File: src/rtl/mmu_pkg.sv
// Shared bus types, memory-map constants and address helpers for the MMU.
package mmu_pkg;

    typedef enum logic [1:0] {
        BUS_OP_IDLE  = 2'd0,
        BUS_OP_READ  = 2'd1,
        BUS_OP_WRITE = 2'd2
    } bus_op_t;

    typedef enum logic {
        BUS_SIZE_BYTE = 1'b0,
        BUS_SIZE_WORD = 1'b1
    } bus_size_t;

    typedef enum logic [1:0] {
        REG_EXT      = 2'd0,
        REG_HRAM     = 2'd1,
        REG_IE       = 2'd2,
        REG_UNUSABLE = 2'd3
    } mmu_region_t;

    typedef enum logic [1:0] {
        ST_IDLE   = 2'd0,
        ST_LO_ACC = 2'd1,
        ST_HI_ACC = 2'd2,
        ST_RESP   = 2'd3
    } mmu_state_t;

    localparam logic [15:0] HRAM_LO  = 16'hFF80;
    localparam logic [15:0] HRAM_HI  = 16'hFFFE;
    localparam logic [15:0] IE_ADDR  = 16'hFFFF;
    localparam logic [15:0] ECHO_LO  = 16'hE000;
    localparam logic [15:0] ECHO_HI  = 16'hFDFF;
    localparam logic [15:0] UNUSE_LO = 16'hFEA0;
    localparam logic [15:0] UNUSE_HI = 16'hFEFF;

    // Classify one byte address; IE is checked first because it sits just above HRAM.
    function automatic mmu_region_t decode_region(input logic [15:0] a);
        if (a == IE_ADDR) begin
            return REG_IE;
        end else if ((a >= HRAM_LO) && (a <= HRAM_HI)) begin
            return REG_HRAM;
        end else if ((a >= UNUSE_LO) && (a <= UNUSE_HI)) begin
            return REG_UNUSABLE;
        end else begin
            return REG_EXT;
        end
    endfunction

    // Fold the echo window back onto work RAM when remapping is enabled.
    function automatic logic [15:0] echo_remap(input logic [15:0] a, input logic en);
        if (en && (a >= ECHO_LO) && (a <= ECHO_HI)) begin
            return a - 16'h2000;
        end else begin
            return a;
        end
    endfunction

    // Byte index into HRAM; only meaningful for addresses decoded as REG_HRAM.
    function automatic logic [6:0] hram_index(input logic [15:0] a);
        return 7'(a - HRAM_LO);
    endfunction

endpackage

File: src/rtl/mmu_hram.sv
// High RAM: 127 bytes, synchronous write, combinational read.
module mmu_hram (
    input  logic       clk,
    input  logic       we_i,
    input  logic [6:0] idx_i,
    input  logic [7:0] wdata_i,
    output logic [7:0] rdata_o
);

    logic [7:0] mem_q [0:126];

    // Store a byte on the clock edge; contents are deliberately not reset.
    always_ff @(posedge clk) begin
        if (we_i && (idx_i != 7'h7F)) begin
            mem_q[idx_i] <= wdata_i;
        end
    end

    // Index 7F has no storage behind it (that address is IE), so return a benign value.
    always_comb begin
        if (idx_i == 7'h7F) begin
            rdata_o = 8'hFF;
        end else begin
            rdata_o = mem_q[idx_i];
        end
    end

endmodule

File: src/rtl/mmu.sv
// MMU responder: serves HRAM/IE internally, blocks the unusable window,
// and forwards everything else as byte cycles on the ext_* port.
module mmu
    import mmu_pkg::*;
#(
    parameter bit          ECHO_EN     = 1'b1,
    parameter int unsigned EXT_TIMEOUT = 255
) (
    input  logic        clk,
    input  logic        reset,
    input  bus_op_t     mmu_req_op,
    input  bus_size_t   mmu_req_size,
    input  logic [15:0] mmu_req_addr,
    input  logic [15:0] mmu_req_wdata,
    output logic        mmu_resp_done,
    output logic [15:0] mmu_resp_rdata,
    output logic        ext_req,
    output logic        ext_we,
    output logic [15:0] ext_addr,
    output logic [7:0]  ext_wdata,
    input  logic        ext_ack,
    input  logic [7:0]  ext_rdata
);

    localparam bit          TMO_EN   = (EXT_TIMEOUT != 32'd0);
    localparam logic [15:0] TMO_LAST = 16'(EXT_TIMEOUT - 32'd1);

    mmu_state_t  state_q;
    logic        armed_q;
    logic        done_q;
    logic [15:0] rdata_q;
    logic        ext_req_q;
    logic        ext_we_q;
    logic [15:0] ext_addr_q;
    logic [7:0]  ext_wdata_q;
    logic [7:0]  ie_q;
    logic        started_q;
    logic [15:0] tmo_q;
    bus_op_t     op_q;
    bus_size_t   size_q;
    logic [15:0] addr_q;
    logic [15:0] wdata_q;
    logic [7:0]  lo_q;

    logic        in_acc_s;
    logic        is_write_s;
    logic [15:0] cur_addr_s;
    logic [15:0] hi_addr_s;
    mmu_region_t cur_region_s;
    mmu_region_t hi_region_s;
    logic [7:0]  cur_wbyte_s;
    logic [7:0]  hram_rdata_s;
    logic        hram_we_s;
    logic [7:0]  int_rbyte_s;
    logic        timeout_s;
    logic        need_issue_s;
    logic        byte_done_s;
    logic [7:0]  byte_val_s;

    // Address and data of the byte currently being worked on.
    always_comb begin
        in_acc_s     = (state_q == ST_LO_ACC) || (state_q == ST_HI_ACC);
        is_write_s   = (op_q == BUS_OP_WRITE);
        hi_addr_s    = addr_q + 16'd1;
        cur_addr_s   = (state_q == ST_HI_ACC) ? hi_addr_s : addr_q;
        cur_region_s = decode_region(cur_addr_s);
        hi_region_s  = decode_region(hi_addr_s);
        cur_wbyte_s  = (state_q == ST_HI_ACC) ? wdata_q[15:8] : wdata_q[7:0];
        hram_we_s    = in_acc_s && is_write_s && (cur_region_s == REG_HRAM);
        timeout_s    = TMO_EN && ext_req_q && !ext_ack && (tmo_q == TMO_LAST);
    end

    mmu_hram u_hram (
        .clk     (clk),
        .we_i    (hram_we_s),
        .idx_i   (hram_index(cur_addr_s)),
        .wdata_i (cur_wbyte_s),
        .rdata_o (hram_rdata_s)
    );

    // Read value for the internal targets; unusable space reads as all ones.
    always_comb begin
        case (cur_region_s)
            REG_HRAM: int_rbyte_s = hram_rdata_s;
            REG_IE:   int_rbyte_s = ie_q;
            default:  int_rbyte_s = 8'hFF;
        endcase
    end

    // Decide whether the current byte finishes this cycle, and with what value.
    always_comb begin
        byte_done_s  = 1'b0;
        byte_val_s   = 8'h00;
        need_issue_s = 1'b0;
        if (in_acc_s) begin
            if (cur_region_s != REG_EXT) begin
                byte_done_s = 1'b1;
                byte_val_s  = int_rbyte_s;
            end else if (!started_q) begin
                need_issue_s = 1'b1;
            end else if (ext_req_q && ext_ack) begin
                byte_done_s = 1'b1;
                byte_val_s  = ext_rdata;
            end else if (timeout_s) begin
                byte_done_s = 1'b1;
                byte_val_s  = 8'hFF;
            end else begin
                byte_done_s = 1'b0;
            end
        end else begin
            byte_done_s = 1'b0;
        end
        if (is_write_s) begin
            byte_val_s = 8'h00;
        end else begin
            byte_val_s = byte_val_s;
        end
    end

    // Request/response sequencer with all bus outputs registered.
    always_ff @(posedge clk) begin
        if (reset) begin
            state_q     <= ST_IDLE;
            armed_q     <= 1'b1;
            done_q      <= 1'b0;
            rdata_q     <= 16'h0000;
            ext_req_q   <= 1'b0;
            ext_we_q    <= 1'b0;
            ext_addr_q  <= 16'h0000;
            ext_wdata_q <= 8'h00;
            ie_q        <= 8'h00;
            started_q   <= 1'b0;
            tmo_q       <= 16'h0000;
            op_q        <= BUS_OP_IDLE;
            size_q      <= BUS_SIZE_BYTE;
            addr_q      <= 16'h0000;
            wdata_q     <= 16'h0000;
            lo_q        <= 8'h00;
        end else begin
            done_q <= 1'b0;
            if (in_acc_s && is_write_s && (cur_region_s == REG_IE)) begin
                ie_q <= cur_wbyte_s;
            end
            case (state_q)
                ST_IDLE: begin
                    if (!armed_q) begin
                        if (mmu_req_op == BUS_OP_IDLE) begin
                            armed_q <= 1'b1;
                        end
                    end else if (mmu_req_op != BUS_OP_IDLE) begin
                        op_q      <= mmu_req_op;
                        size_q    <= mmu_req_size;
                        addr_q    <= mmu_req_addr;
                        wdata_q   <= mmu_req_wdata;
                        tmo_q     <= 16'h0000;
                        state_q   <= ST_LO_ACC;
                        if (decode_region(mmu_req_addr) == REG_EXT) begin
                            ext_req_q   <= 1'b1;
                            ext_we_q    <= (mmu_req_op == BUS_OP_WRITE);
                            ext_addr_q  <= echo_remap(mmu_req_addr, ECHO_EN);
                            ext_wdata_q <= mmu_req_wdata[7:0];
                            started_q   <= 1'b1;
                        end else begin
                            started_q <= 1'b0;
                        end
                    end
                end
                ST_LO_ACC, ST_HI_ACC: begin
                    if (need_issue_s) begin
                        // Reached only for a high byte after an external low byte,
                        // which leaves the mandatory idle gap on ext_req.
                        ext_req_q   <= 1'b1;
                        ext_we_q    <= is_write_s;
                        ext_addr_q  <= echo_remap(cur_addr_s, ECHO_EN);
                        ext_wdata_q <= cur_wbyte_s;
                        started_q   <= 1'b1;
                        tmo_q       <= 16'h0000;
                    end else if (byte_done_s) begin
                        ext_req_q <= 1'b0;
                        tmo_q     <= 16'h0000;
                        if ((state_q == ST_LO_ACC) && (size_q == BUS_SIZE_WORD)) begin
                            lo_q    <= byte_val_s;
                            state_q <= ST_HI_ACC;
                            if ((hi_region_s == REG_EXT) && (cur_region_s != REG_EXT)) begin
                                ext_req_q   <= 1'b1;
                                ext_we_q    <= is_write_s;
                                ext_addr_q  <= echo_remap(hi_addr_s, ECHO_EN);
                                ext_wdata_q <= wdata_q[15:8];
                                started_q   <= 1'b1;
                            end else begin
                                started_q <= 1'b0;
                            end
                        end else begin
                            started_q <= 1'b0;
                            done_q    <= 1'b1;
                            state_q   <= ST_RESP;
                            if (state_q == ST_HI_ACC) begin
                                rdata_q <= {byte_val_s, lo_q};
                            end else begin
                                rdata_q <= {8'h00, byte_val_s};
                            end
                        end
                    end else if (ext_req_q) begin
                        tmo_q <= tmo_q + 16'd1;
                    end
                end
                ST_RESP: begin
                    armed_q <= 1'b0;
                    state_q <= ST_IDLE;
                end
                default: begin
                    state_q <= ST_IDLE;
                end
            endcase
        end
    end

    assign mmu_resp_done  = done_q;
    assign mmu_resp_rdata = rdata_q;
    assign ext_req        = ext_req_q;
    assign ext_we         = ext_we_q;
    assign ext_addr       = ext_addr_q;
    assign ext_wdata      = ext_wdata_q;

endmodule

File: config.mk
export PLATFORM = asap7
export DESIGN_NAME = mmu
export DESIGN_NICKNAME = d
export VERILOG_FILES = /design/src/rtl/mmu_pkg.sv /design/src/rtl/mmu_hram.sv /design/src/rtl/mmu.sv
export SDC_FILE = /design/constraint.sdc
export NUM_CORES = 1
export LEC_CHECK = 0
export BUFFER_PORTS_ARGS = -buffer_cell BUFx4_ASAP7_75t_R
export CAP_MARGIN = 20
export CELL_PAD_IN_SITES_DETAIL_PLACEMENT = 1
export CELL_PAD_IN_SITES_GLOBAL_PLACEMENT = 1
export CORE_UTILIZATION = 30
export CORNER = BC
export DETAILED_ROUTE_END_ITERATION = 6
export PLACE_DENSITY = 0.52
export SLEW_MARGIN = 5
export SYNTH_ARGS = -nofsm -noshare
export SYNTH_HDL_FRONTEND = slang
export SYNTH_SLANG_ARGS = --single-unit
export TNS_END_PERCENT = 30
File: constraint.sdc
# times in ps, capacitances in fF
create_clock -name clk -period 470 [get_ports clk]
set_clock_uncertainty 20 [all_clocks]
set_input_delay 23.5 -clock clk [delete_from_list [all_inputs] [get_ports clk]]
set_output_delay 23.5 -clock clk [all_outputs]
set_load 5 [all_outputs]
==> summary.txt <==
Floorplanning
  – # IOs: 89
  – Std-Cell Rows: 191
  – Core area: 2670 µm²
  – Starting density of the core: 30.1%
  – Horiz. Die Dim: 53.7 µm
  – Chip Height: 53.7 µm
  – Die area: 2890 µm²

Timing
  – Fin. max-slew vios: 0
  – Setup ws final: 3.13 ps
  – Worst Max-Slew Pin Slew: 252 ps
  – Crit share post-route: 99.3%
  – RSZ-0062 raised after global routing: false
  – F_max: 2140 MHz
  – Max_slew headroom: 21.2%
  – Count of final setup violators: 0
  – Fin. Hold Viols: 0
  – Setup_tns: 0 ps
  – Tmin final: 467 ps

Routing
  – Post-route ant nets: 0
  – Vias: 58,000
  – First-pass iteration count of the detailed router: 5
  – Initial drt markers: 1,012
  – Via density: 8.69
  – Routed WL: 24,600 µm
  – Routed len/inst: 3.69 µm
  – Drc violations: 0

Power and ir drop
  – Pleak: 0.618 µW
  – P per Cell Area: 12,600 nW/µm²
  – IR Drop Worst-Case VDD: 5.20 mV

Synth
  – Synth Cell Area: 802 µm²
  – Unique masters post-synth: 47
  – Syn_nets: 6,032
  – YS warnings: 1
  – Synth async-reset ratio: 0%
  – Adder and majority gate portion of the synthesized area: 0%
  – Area fraction in compound gates after synthesis: 29.2%
  – Simple-gate area share of the yosys netlist: 23.0%
  – Xor/xnor share of the synthesized area: 0.220%
  – Main flop type after synthesis: DFFHQNx1
  – Avg Inst Size Synth: 0.134 µm²
  – Yosys reg bits: 1,130
  – Seq/Total Area, Yosys: 41.1%
  – Cell count after synthesis: 5,986
  – Main combinational cell family by area after synthesis: compound AO/OA/AOI/OAI gates

Clocking
  – CTS sink cnt: 1,130
  – H-tree Lvls: 3
  – CTS max path bufs: 3
  – Root buffer cell: BUFx16f
  – Skew-Pair Late Insertion Delay: 82 ps
  – CTS tree: done
  – Worst-path clk slew: 15 ps
  – TritonCTS buffer count: 66

Cells and area
  – Final net count: 6,094
  – Fillers: 13,900
  – Antenna Cells: 0
  – Area growth from synthesis to layout: 7.43%
  – Share of cells above drive strength 1: 42.1%
  – Commonest non-fill, non-tap cell in the layout: OA21x2
  – Commonest non-fill, non-tap cells in the layout: OA21x2, NAND2x1, DFFHQNx1

Critical path
  – Worst path most repeated cell: BUFx2
  – Crit-path max FO: 30
  – Largest stage delay on the critical path: 47 ps
  – Max stage delay cell, worst path: AND3x4
  – Reg2reg start: state_q[0]$_SDFFE_PP0P_
  – Worst Path Class, Setup: register to register
  – CP bufs+invs: 4
  – CP Cell Sequence: BUFx3 > AND3x4 > OA21x2 > BUFx6f > OA33x2 > AO21x1 > AND4x1 > OA211x2 > OA221x2 > OAI21x1 > BUFx2 > AO32x1 > BUFx2
  – Worst setup path start: state_q[0]$_SDFFE_PP0P_
  – Startpoint types: register
  – Setup crit end kind: register
  – Worst Path Arrival: 514 ps
  – Critical path data required time: 517 ps
  – Delay-heaviest family, CP: compound AO/OA/AOI/OAI gates

Worst hold path
  – Worst hold start: mmu_resp_rdata[15]$_SDFFE_PP0P_
  – Hold WC Path Type: register to register

Global routing
  – Grt ovf: 0
  – Largest net degree at the start of global routing: 111
  – Vias in the first global route: 51,200
  – Global-route wire length before repair: 34,700 µm
  – Total GRT Usage: 9.85%

Placement
  – RePlAce Congestion: 0.566
  – # port buffers: 88
  – Dpl hpwl: 16,000 µm
  – Place WS: 33.8 ps

Run status
  – Status: finished, final reports clean

Job
  – Max-cap violations: 0
[stage by stage]
stage	hold slack, ps	util (%)	cells	total power (µW)	instance area, µm²
final	15.8	32.3	6670	10900	862
after CTS	0.374	32.3	6658	10900	861
after detailed placement	15.9	30.3	6281	7400	807
after global routing	11.9	32.3	6670	11200	862
after floorplan	14.4	-	5986	6460	802
after global placement	16.3	30.2	6276	7380	805
[final timing paths]
path	endpoint	slack, ps	cells past startpoint
max	mmu_resp_rdata[14]$_SDFFE_PP0P_	3	13
max reg2reg	mmu_resp_rdata[14]$_SDFFE_PP0P_	3	13
min	mmu_resp_rdata[15]$_SDFFE_PP0P_	16	1
min reg2reg	mmu_resp_rdata[15]$_SDFFE_PP0P_	16	1
[layout make-up]
cell class,instances,area [µm²],area share (%)
multi-input combinational,4158,421,48.9
sequential,1130,330,38.2
timing repair buffer,601,55.4,6.43
clock buffer,105,33.9,3.94
tap,575,16.8,1.95
inverter,91,3.99,0.463
clock inverter,10,0.933,0.108
[where the power goes]
part | total [µW] | internal (µW) | leakage [µW] | switching [µW]
clock network | 3530 | 2130 | 0.0350 | 1400
registers | 3790 | 3740 | 0.144 | 57.4
logic | 3560 | 1280 | 0.438 | 2280
total | 10900 | 7150 | 0.618 | 3740
[logic make-up after synthesis]
logic type                count (synthesis)
buffers and inverters                   698
xor gates and xnor gates                 11
DFF                                    1130
AOI/OAI and AO/OA                      2117
and+or+nand+nor                        2030
[Yosys cell counts, types with 59 or more instances]
library cell  count  area, µm²
OA33x2          135       19.7
NAND2x1        1135       99.3
INVx1            91       3.98
OA22x2           59       8.60
OA211x2          87       10.1
OA21x2         1324        135
OR3x1            63       5.51
DFFHQNx1       1130        330
AO21x1          276       24.1
NAND2x2          75       10.9
AND3x1          490       42.9
BUFx2           485       35.4
AND2x2           59       5.16
AOI211x1        109       19.1
BUFx3            94       8.22
[metal layers]
layer	up-vias	part of all wire [%]	GRT usage [%]	wire, µm
M4	231	4.9	1.66	1220
M6	0	0	0	0
M2	34500	45	24.8	11100
M1	21100	-	-	-
M3	2181	48	20.1	11900
M5	0	1.5	1.15	377
M7	-	0	0	0
[state kept, by name (all words and copies together), names as in the netlist, 8 cells and up]
name            count
addr_q             16
ext_addr           16
ext_wdata           8
ie_q                8
lo_q                8
mmu_resp_rdata     16
tmo_q              16
u_hram.mem_q     1016
wdata_q            16
[timing repair]
item / CTS / global route
hold buffers: 262 / 0
resized for setup: 0 / 3
setup buffers: 0 / 11
hold endpoints to repair: 100 / 0
endpoints found under the setup margin: 0 / 24
Power figures use the tool's default switching activity.
